### config.mk
export PLATFORM = ihp-sg13g2
export DESIGN_NAME = adc_cnv_sequencer
export DESIGN_NICKNAME = d
export VERILOG_FILES = /design/src/rtl/adc_pkg.sv /design/src/rtl/adc_cnv_timer.sv /design/src/rtl/adc_cnv_sequencer.sv
export SDC_FILE = /design/constraint.sdc
export NUM_CORES = 1
export LEC_CHECK = 0
export BUFFER_PORTS_ARGS = -buffer_cell sg13g2_buf_1
export CORE_MARGIN = 17
export CORE_UTILIZATION = 30
export DETAILED_ROUTE_END_ITERATION = 8
export GPL_ROUTABILITY_DRIVEN = 0
export SETUP_SLACK_MARGIN = 0.15
export SLEW_MARGIN = 0
export SYNTH_ARGS = -nofsm -noshare
export SYNTH_HDL_FRONTEND = slang
export SYNTH_SLANG_ARGS = --single-unit
### constraint.sdc
create_clock -name clk -period 2.3 [get_ports clk]
set_clock_uncertainty 0.1 [all_clocks]
set_input_delay 0.345 -clock clk [delete_from_list [all_inputs] [get_ports clk]]
set_output_delay 0.345 -clock clk [all_outputs]
set_load 0.05 [all_outputs]
### src/rtl/adc_pkg.sv
// Shared types and widths for the ADC conversion sequencer and the SPI controller it drives.
package adc_pkg;

   localparam int ADC_DATA_W    = 32;
   localparam int ADC_REG_CMD_W = 24;

   typedef enum logic [2:0] {
      IDLE     = 3'd0,
      CNV_HIGH = 3'd1,
      CNV_WAIT = 3'd2,
      ACQ      = 3'd3,
      REG_WRT  = 3'd4
   } seq_state_t;

   function automatic int max_int(input int a, input int b);
      return (a > b) ? a : b;
   endfunction

endpackage

### src/rtl/adc_cnv_timer.sv
// Free-running conversion period counter: counts 0..max(period,1)-1 while enabled, tick on the wrap cycle.
module adc_cnv_timer #(
   parameter int CNT_WIDTH = 32
) (
   input  logic                 clk,
   input  logic                 reset,
   input  logic                 enable,
   input  logic [CNT_WIDTH-1:0] period,
   output logic                 tick
);

   logic [CNT_WIDTH-1:0] cnt_q, cnt_d;
   logic [CNT_WIDTH-1:0] period_q, period_d;
   logic [CNT_WIDTH-1:0] per_live;
   logic [CNT_WIDTH-1:0] per_cur;

   // The period is sampled whenever the count sits at 0, so a new value only applies from the next wrap.
   always_comb begin
      per_live = (period == '0) ? CNT_WIDTH'(1) : period;
      per_cur  = (cnt_q == '0) ? per_live : period_q;
      period_d = per_cur;
      tick     = 1'b0;
      cnt_d    = '0;
      if (enable) begin
         if (cnt_q == per_cur - CNT_WIDTH'(1)) begin
            tick  = 1'b1;
            cnt_d = '0;
         end else begin
            cnt_d = cnt_q + CNT_WIDTH'(1);
         end
      end
   end

   always_ff @(posedge clk) begin
      if (reset) begin
         cnt_q    <= '0;
         period_q <= CNT_WIDTH'(1);
      end else begin
         cnt_q    <= cnt_d;
         period_q <= period_d;
      end
   end

endmodule

### src/rtl/adc_cnv_sequencer.sv
// Periodic ADC conversion sequencer: CNV pulse, conversion wait, acquisition handoff to the SPI
// controller, single-entry AXI-Stream output, and register-write arbitration between conversions.
//
// state    | meaning
// ---------+---------------------------------------------------------------
// IDLE     | waiting for a period tick or a register-write request
// CNV_HIGH | cnv pin high for CNV_HIGH_CYCLES
// CNV_WAIT | ADC converting, CONV_CYCLES before start_acq
// ACQ      | SPI readout running, waiting for acq_done
// REG_WRT  | SPI register write running, waiting for reg_wrt_done
module adc_cnv_sequencer
   import adc_pkg::*;
#(
   parameter int CNT_WIDTH       = 32,
   parameter int CNV_HIGH_CYCLES = 4,
   parameter int CONV_CYCLES     = 72,
   parameter int STAT_WIDTH      = 16
) (
   input  logic                     clk,
   input  logic                     reset,
   input  logic                     enable,
   input  logic [CNT_WIDTH-1:0]     cnv_period,
   output logic                     cnv,
   output logic                     start_acq,
   input  logic                     acq_done,
   input  logic [ADC_DATA_W-1:0]    cnv_data,
   output logic                     start_reg_wrt,
   output logic [ADC_REG_CMD_W-1:0] reg_cmd,
   input  logic                     reg_wrt_done,
   input  logic                     reg_wrt_req,
   input  logic [ADC_REG_CMD_W-1:0] reg_wrt_cmd,
   output logic                     reg_wrt_ack,
   output logic [ADC_DATA_W-1:0]    m_axis_tdata,
   output logic                     m_axis_tvalid,
   input  logic                     m_axis_tready,
   output logic [STAT_WIDTH-1:0]    missed_count,
   output logic [STAT_WIDTH-1:0]    overrun_count
);

   localparam int PH_MAX = max_int(CNV_HIGH_CYCLES, CONV_CYCLES);
   localparam int PH_W   = $clog2(PH_MAX + 1);

   seq_state_t               state_q, state_d;
   logic [PH_W-1:0]          ph_q, ph_d;
   logic                     start_acq_q, start_acq_d;
   logic                     start_reg_wrt_q, start_reg_wrt_d;
   logic                     reg_wrt_ack_q, reg_wrt_ack_d;
   logic [ADC_REG_CMD_W-1:0] reg_cmd_q, reg_cmd_d;
   logic [ADC_DATA_W-1:0]    tdata_q, tdata_d;
   logic                     tvalid_q, tvalid_d;
   logic [STAT_WIDTH-1:0]    missed_q, missed_d;
   logic [STAT_WIDTH-1:0]    overrun_q, overrun_d;
   logic                     tick;
   logic                     capture;

   adc_cnv_timer #(
      .CNT_WIDTH(CNT_WIDTH)
   ) u_timer (
      .clk    (clk),
      .reset  (reset),
      .enable (enable),
      .period (cnv_period),
      .tick   (tick)
   );

   always_ff @(posedge clk) begin
      if (reset) begin
         state_q         <= IDLE;
         ph_q            <= '0;
         start_acq_q     <= 1'b0;
         start_reg_wrt_q <= 1'b0;
         reg_wrt_ack_q   <= 1'b0;
         reg_cmd_q       <= '0;
         tdata_q         <= '0;
         tvalid_q        <= 1'b0;
         missed_q        <= '0;
         overrun_q       <= '0;
      end else begin
         state_q         <= state_d;
         ph_q            <= ph_d;
         start_acq_q     <= start_acq_d;
         start_reg_wrt_q <= start_reg_wrt_d;
         reg_wrt_ack_q   <= reg_wrt_ack_d;
         reg_cmd_q       <= reg_cmd_d;
         tdata_q         <= tdata_d;
         tvalid_q        <= tvalid_d;
         missed_q        <= missed_d;
         overrun_q       <= overrun_d;
      end
   end

   always_comb begin
      state_d         = state_q;
      ph_d            = ph_q;
      start_acq_d     = 1'b0;
      start_reg_wrt_d = 1'b0;
      reg_wrt_ack_d   = 1'b0;
      reg_cmd_d       = reg_cmd_q;
      case (state_q)
         IDLE: begin
            // During the ack cycle the requester still holds req; do not start a second write.
            if (tick) begin
               state_d = CNV_HIGH;
               ph_d    = PH_W'(CNV_HIGH_CYCLES - 1);
            end else if (reg_wrt_req && !reg_wrt_ack_q) begin
               state_d         = REG_WRT;
               reg_cmd_d       = reg_wrt_cmd;
               start_reg_wrt_d = 1'b1;
            end
         end
         CNV_HIGH: begin
            if (ph_q == '0) begin
               state_d = CNV_WAIT;
               ph_d    = PH_W'(CONV_CYCLES - 1);
            end else begin
               ph_d = ph_q - PH_W'(1);
            end
         end
         CNV_WAIT: begin
            if (ph_q == '0) begin
               state_d     = ACQ;
               start_acq_d = 1'b1;
            end else begin
               ph_d = ph_q - PH_W'(1);
            end
         end
         ACQ: begin
            if (acq_done) state_d = IDLE;
         end
         REG_WRT: begin
            if (reg_wrt_done) begin
               state_d       = IDLE;
               reg_wrt_ack_d = 1'b1;
            end
         end
         default: state_d = IDLE;
      endcase
   end

   // Output holding register and saturating statistics.
   always_comb begin
      capture   = (state_q == ACQ) && acq_done;
      tvalid_d  = tvalid_q && !m_axis_tready;
      tdata_d   = tdata_q;
      overrun_d = overrun_q;
      missed_d  = missed_q;
      if (capture) begin
         if (!tvalid_q || m_axis_tready) begin
            tvalid_d = 1'b1;
            tdata_d  = cnv_data;
         end else if (overrun_q != '1) begin
            overrun_d = overrun_q + STAT_WIDTH'(1);
         end
      end
      if (tick && (state_q != IDLE) && (missed_q != '1)) begin
         missed_d = missed_q + STAT_WIDTH'(1);
      end
   end

   always_comb begin
      cnv           = (state_q == CNV_HIGH);
      start_acq     = start_acq_q;
      start_reg_wrt = start_reg_wrt_q;
      reg_wrt_ack   = reg_wrt_ack_q;
      reg_cmd       = reg_cmd_q;
      m_axis_tdata  = tdata_q;
      m_axis_tvalid = tvalid_q;
      missed_count  = missed_q;
      overrun_count = overrun_q;
   end

endmodule

### Yosys cells after proc, flatten, opt, wreduce, memory -nomap -nowiden

Cells that the tools add are included.

| operators by class | value |
|---|---|
| $add $sub $neg | 5 |
| eq/ne operators | 14 |
| muxes and demuxes | 20 |
| bitwise logic cells | 6 |
| reductions and logical operators | 24 |

Operators with widths:

| cell | count |
|---|---|
| 32-bit zero test | 2 |
| 32-bit two-way mux | 2 |
| 16-bit by 1-bit adder with 16-bit output, second input constant | 2 |
| 32-bit by 1-bit adder with 32-bit output, second input constant | 1 |
| 32-bit equality test | 1 |
| 16-bit inequality test, second input constant | 2 |
| 32-bit by 1-bit subtractor with 32-bit output, second input constant | 1 |
| 7-bit two-way mux | 3 |
| 7-bit one-hot mux with 3 select lines | 1 |
| 3-bit two-way mux | 6 |
| 3-bit one-hot mux with 5 select lines | 1 |
| 2-bit inequality test, second input constant | 5 |
| 3-bit AND reduction | 3 |
| 7-bit zero test | 1 |
| 1-bit two-way mux | 7 |
| 7-bit by 1-bit subtractor with 7-bit output, second input constant | 1 |
| 3-bit by 2-bit equality test with 1-bit output, second input constant | 2 |
| 1-bit inverter | 6 |
| 3-bit nonzero test | 2 |
| 3-bit OR reduction | 2 |
| 1-bit logical AND | 5 |
| 5-bit AND reduction | 1 |
| 2-bit OR reduction | 2 |
| 3-bit by 1-bit equality test with 1-bit output, second input constant | 1 |
| other kinds (7) | 9 |

| word-level totals | value |
|---|---|
| bits in registers | 166 |
| bits of input ports | 95 |
| word-level logic and storage cells | 81 |

### Logic depth before layout (Yosys ltp)

| logic depth | value |
|---|---|
| word-level depth | 9 |
| mapped depth | 18 |
| mapped depth without buffers | 11 |

### Modules after synthesis

Synthesis repeated with hierarchy kept, for this count alone.

| second synthesis, totals | value |
|---|---|
| cell total of the unflattened synthesis | 1209 |
| area total of the unflattened synthesis | 18535.6 sq um |

Modules (own cells, without submodules):

| module | instances | cells an instance | area an instance (sq um) | seq. area each (sq um) |
|---|---|---|---|---|
| adc_cnv_timer | 1 | 683 | 9763.0 | 3135.3 |
| adc_cnv_sequencer | 1 | 526 | 8772.6 | 4996.9 |

### Least setup slack after synthesis

OpenSTA, ideal clock, no wires.

| path | value |
|---|---|
| path kind | input -> register |
| from | input port cnv_period[15] |
| to | register reg_cmd_q[10], in the netlist reg_cmd[10] |
| arrival | 2.344 ns |
| data required time | 2.082 ns |
| path slack | -0.262 ns |
| stages on the path | 16 |
| path through | or4_1 -> buf_1 -> or4_1 -> or4_1 -> a21oi_1 -> buf_8 -> buf_16 -> nor3_2 -> xnor2_1 -> nor4_2 -> nand3_1 -> nor4_2 -> nor2_2 -> buf_8 -> buf_16 -> mux2_1 |

| between the ends | value |
|---|---|
| cells in the longest elaborated chain, start to end | 9 |

Ends and longest elaborated chain:

| what | RTL line | source |
|---|---|---|
| start, declared | adc_cnv_sequencer.sv:22 | `input logic [CNT_WIDTH-1:0] cnv_period,` |
| 32-bit zero test | adc_cnv_timer.sv:19 | `per_live = (period == '0) ? CNT_WIDTH'(1) : period;` |
| 32-bit two-way mux (*) | adc_cnv_timer.sv:19 |  |
| 32-bit two-way mux (*) | adc_cnv_timer.sv:20 | `per_cur = (cnt_q == '0) ? per_live : period_q;` |
| 32-bit by 1-bit subtractor with 32-bit output (*) | adc_cnv_timer.sv:25 | `if (cnt_q == per_cur - CNT_WIDTH'(1)) begin` |
| 32-bit equality test (*) | adc_cnv_timer.sv:25 |  |
| 1-bit two-way mux (*) | adc_cnv_timer.sv:25 |  |
| 1-bit two-way mux (*) | adc_cnv_timer.sv:24 | `if (enable) begin` |
| 1-bit inverter (no source line) (*) | - |  |
| 3-bit AND reduction (no source line) (*) | - |  |
| end signal, assigned | adc_cnv_sequencer.sv:84 | `reg_cmd_q <= reg_cmd_d;` |
| end, declared | adc_cnv_sequencer.sv:48 | `logic [ADC_REG_CMD_W-1:0] reg_cmd_q, reg_cmd_d;` |

Every way passes the cells marked *; elsewhere a longest branch is shown, timed or not.
A chain may end at the register's enable or synchronous reset.

### Final worst setup path

| path | value |
|---|---|
| from | register u_timer.cnt_q[27] |
| to | register ph_q[1] |

| between the ends | value |
|---|---|
| cells in the longest elaborated chain, start to end | 8 |

Ends and longest elaborated chain:

| what | RTL line | source |
|---|---|---|
| start, declared | adc_cnv_timer.sv:12 | `logic [CNT_WIDTH-1:0] cnt_q, cnt_d;` |
| start signal, assigned | adc_cnv_timer.sv:39 | `cnt_q <= cnt_d;` |
| 32-bit zero test | adc_cnv_timer.sv:20 |  |
| 32-bit two-way mux | adc_cnv_timer.sv:20 |  |
| 32-bit by 1-bit subtractor with 32-bit output | adc_cnv_timer.sv:25 |  |
| 32-bit equality test (*) | adc_cnv_timer.sv:25 |  |
| 1-bit two-way mux (*) | adc_cnv_timer.sv:25 |  |
| 1-bit two-way mux (*) | adc_cnv_timer.sv:24 |  |
| 2-bit inequality test (no source line) (*) | - |  |
| 3-bit AND reduction (no source line) (*) | - |  |
| end signal, assigned | adc_cnv_sequencer.sv:80 | `ph_q <= ph_d;` |
| end, declared | adc_cnv_sequencer.sv:44 | `logic [PH_W-1:0] ph_q, ph_d;` |

Marks and branches as above.

==> flow_summary.yaml <==
sta:
  max_freq_ghz: 0.337
  max-slew-margin-rel_pct: 87.4
  drv_slew: 0
  finalSetupViolCount: 83
  period_minus_slack_ps: 2970
  hold_viol: 0
  setup_ws_ps: -670
  rsz0062_at_grt: "true"
  fin_crit_sh_pct: 129
  worstMarginPinSlew_ps: 317
  drv_fanout: 1
synth:
  synth_cells: 1128
  yosys_warnings: 1
  avgSynthCellArea_um2: 16.2
  syn-cell-area_mm2: 0.0183
  synth_seq_area_share_pct: 44.5
  ys_seq_elements: 166
  synthFlopType: "dfrbpq_1"
  ys_types: 37
pwr:
  netSwitchingPower_mw: 1.44
  pwr-share-clk_pct: 38.8
  p_seq_share_pct: 50.8
  p_leak_nw: 2270
  power_mw: 7.91
  vdd_drop_max_v: 0.00335
  combPwrFrac_pct: 10.4
  power.internal_mw: 6.47
  switching_share_pct: 18.2
  cellPowerDensity_mw_per_mm2: 310
detailed_routing:
  routedWlPerCell_um: 24.0
  drt_first_pass_iters: 4
  vias: 9857
  drc: 0
  first_iter_violations: 514
  ant_nets: 0
  routed_via_density: 5.38
  finalWirelength_um: 44000
grt:
  track_usage_pct: 7.27
  first_global_vias: 10100
  grt_max_degree: 17
  grt_pass1_wl_um: 68200
  grt_overflow: 0
  antenna_found_initial: 0
cells_and_area:
  area_delta_synth_final_pct: 39.6
  drive_gt1_share_pct: 10.9
  multi_input_area_mm2: 0.00918
  final_area_mm2: 0.0255
  antennaDiodeCount: 0
  num-fill-cells: 3669
  utilization_pct: 42.8
  final_cell_mix: "buf_1, tiehi, dfrbpq_1"
  fin_cells: 1832
  nets: 1923
  register_area_mm2: 0.00814
  final_common_cell: "buf_1"
outcome:
  status: "finished, violations left"
  violations: "max-fanout violations, negative setup slack"
setup_path:
  crit_path_max_fanout: 5
  critical_path_class: "flip-flop to flip-flop"
  worst_ep_required_time_ps: 2460
  crit_path_end_kind: "flip-flop"
  critPathLaunchType: "flip-flop"
  cp_data_arrival_time_ps: 3130
die:
  dieArea_mm2: 0.0788
  num_rows: 64
  ios: 188
  taps: 0
  fp.dieW_um: 281
  die_y_um: 281
  core-area_mm2: 0.0596
  initial_core_util_pct: 30.7
clocking:
  clock_path_buffers: 3
  cts_inserted_buffers: 49
  path_clk_slew_ps: 30
  clk_latency_ps: 380
  root_buffer: "buf_8"
  htreeDepth: 5
  clock_sinks: 166
  cts_tree: "built"
place:
  placedCellCount: 1682
  dp_hpwl_um: 34400
  post-place-ws_ps: -657
  place_area_mm2: 0.0224
  portBuffers: 187
worst_hold_path:
  worst_hold_path_type: "primary input to flip-flop"
job:
  drv_cap: 0
-- metal layers --
layer | global-route usage [%] | wire length [um]
Metal5 | 0 | 53
Metal4 | 0.211 | 1750
Metal3 | 11.3 | 18700
Metal2 | 18.3 | 23400
-- power groups by stage --
stage	sequential, mW	clock (mW)	combinational (mW)
2_1_floorplan	4.10	0	0.415
3_3_place_gp	4.05	0	0.694
3_5_place_dp	4.05	0	0.702
4_1_cts	4.02	3.15	0.761
5_1_grt	4.02	3.29	0.892
6_report	4.02	3.07	0.821
-- through the flow --
stage | TNS [ps] | hold slack, ps
floorplan | -9890 | 182
global placement | -40910 | 184
detailed placement | -41690 | 189
CTS | -29510 | 1.18
global route | -61550 | 8.36
finish | -47220 | 43.4
-- path summary, 6_finish.rpt --
check	startpoint	to	cells past startpoint	slack [ps]
worst min-delay path	cnv_data[14]	m_axis_tdata[14]	3	40
worst max-delay path	u_timer.cnt_q[27]	ph_q[1]	18	-670
worst max register to register	u_timer.cnt_q[27]	ph_q[1]	18	-670
worst min register to register	m_axis_tdata[8]	m_axis_tdata[8]	2	190
-- cells by family (layout without fill, tap and decap cells) --
family	after synthesis	in the layout	synth area share, %
simple gates	533	533	27.8
other cells	1	166	0.0397
flops	166	166	44.5
compound gates	144	144	7.75
buf+inv	131	670	6.61
xor+xnor	94	94	7.47
mux	59	59	5.86
-- state kept, by name, indices dropped and copies added (netlist names), 3 cells and up --
name              cells
reg_cmd              24
overrun_count        16
state_q               3
missed_count         16
m_axis_tdata         32
u_timer.period_q     32
u_timer.cnt_q        32
ph_q                  7
-- worst max-delay path, stage by stage (launching register included) --
cell and delay (ps):
dfrbpq_2 180, nor4_2 170, nand4_1 190, buf_4 130, buf_1 70, buf_1 70
nor4_2 160, a21oi_2 180, buf_8 120, buf_8 70, nor4_2 190, and4_1 200
or4_2 120, and4_1 160, nand4_1 280, buf_4 160, o21ai_1 80, buf_2 120
a21o_1 110
-- cell usage after synthesis, types with 3 or more instances --
library cell | n | area [um^2]
a21o_1 | 8 | 102
a21oi_1 | 83 | 753
a221oi_1 | 10 | 145
a22oi_1 | 9 | 97.6
and2_1 | 15 | 136
and3_1 | 10 | 127
and4_1 | 16 | 232
buf_1 | 45 | 327
buf_16 | 3 | 136
buf_2 | 21 | 191
buf_4 | 18 | 261
buf_8 | 3 | 70.8
dfrbpq_1 | 166 | 8130
inv_1 | 41 | 223
mux2_1 | 59 | 1070
nand2_1 | 100 | 726
nand2b_1 | 8 | 72.6
nand3_1 | 46 | 417
nand3b_1 | 8 | 102
nand4_1 | 24 | 261
nor2_1 | 104 | 755
nor2_2 | 3 | 32.7
nor2b_1 | 86 | 780
nor3_1 | 37 | 336
nor4_1 | 18 | 196
nor4_2 | 19 | 414
o21ai_1 | 32 | 290
or2_1 | 12 | 109
or3_1 | 7 | 88.9
or4_1 | 15 | 218
xnor2_1 | 50 | 726
xor2_1 | 44 | 639
-- cell type report --
class                           count  area share (%)
Inverter                           41           0.896
Timing Repair Buffer              574            20.5
Tie cell                          166            4.72
Clock buffer                       49            5.90
Sequential cell                   166            31.9
Multi-Input combinational cell    830            36.0
Clock inverter                      6           0.128
-- what timing repair did --
| action | in CTS | in global routing |
|---|---|---|
| setup endpoints to repair | 82 | 86 |
| gates cloned | 0 | 0 |
| hold buffers | 27 | 0 |
| pin swaps | 31 | 25 |
| hold endpoints to repair | 27 | 0 |
| setup buffers | 52 | 16 |
| gates resized for setup | 31 | 46 |
No activity file was read; power rests on OpenSTA's default activity.
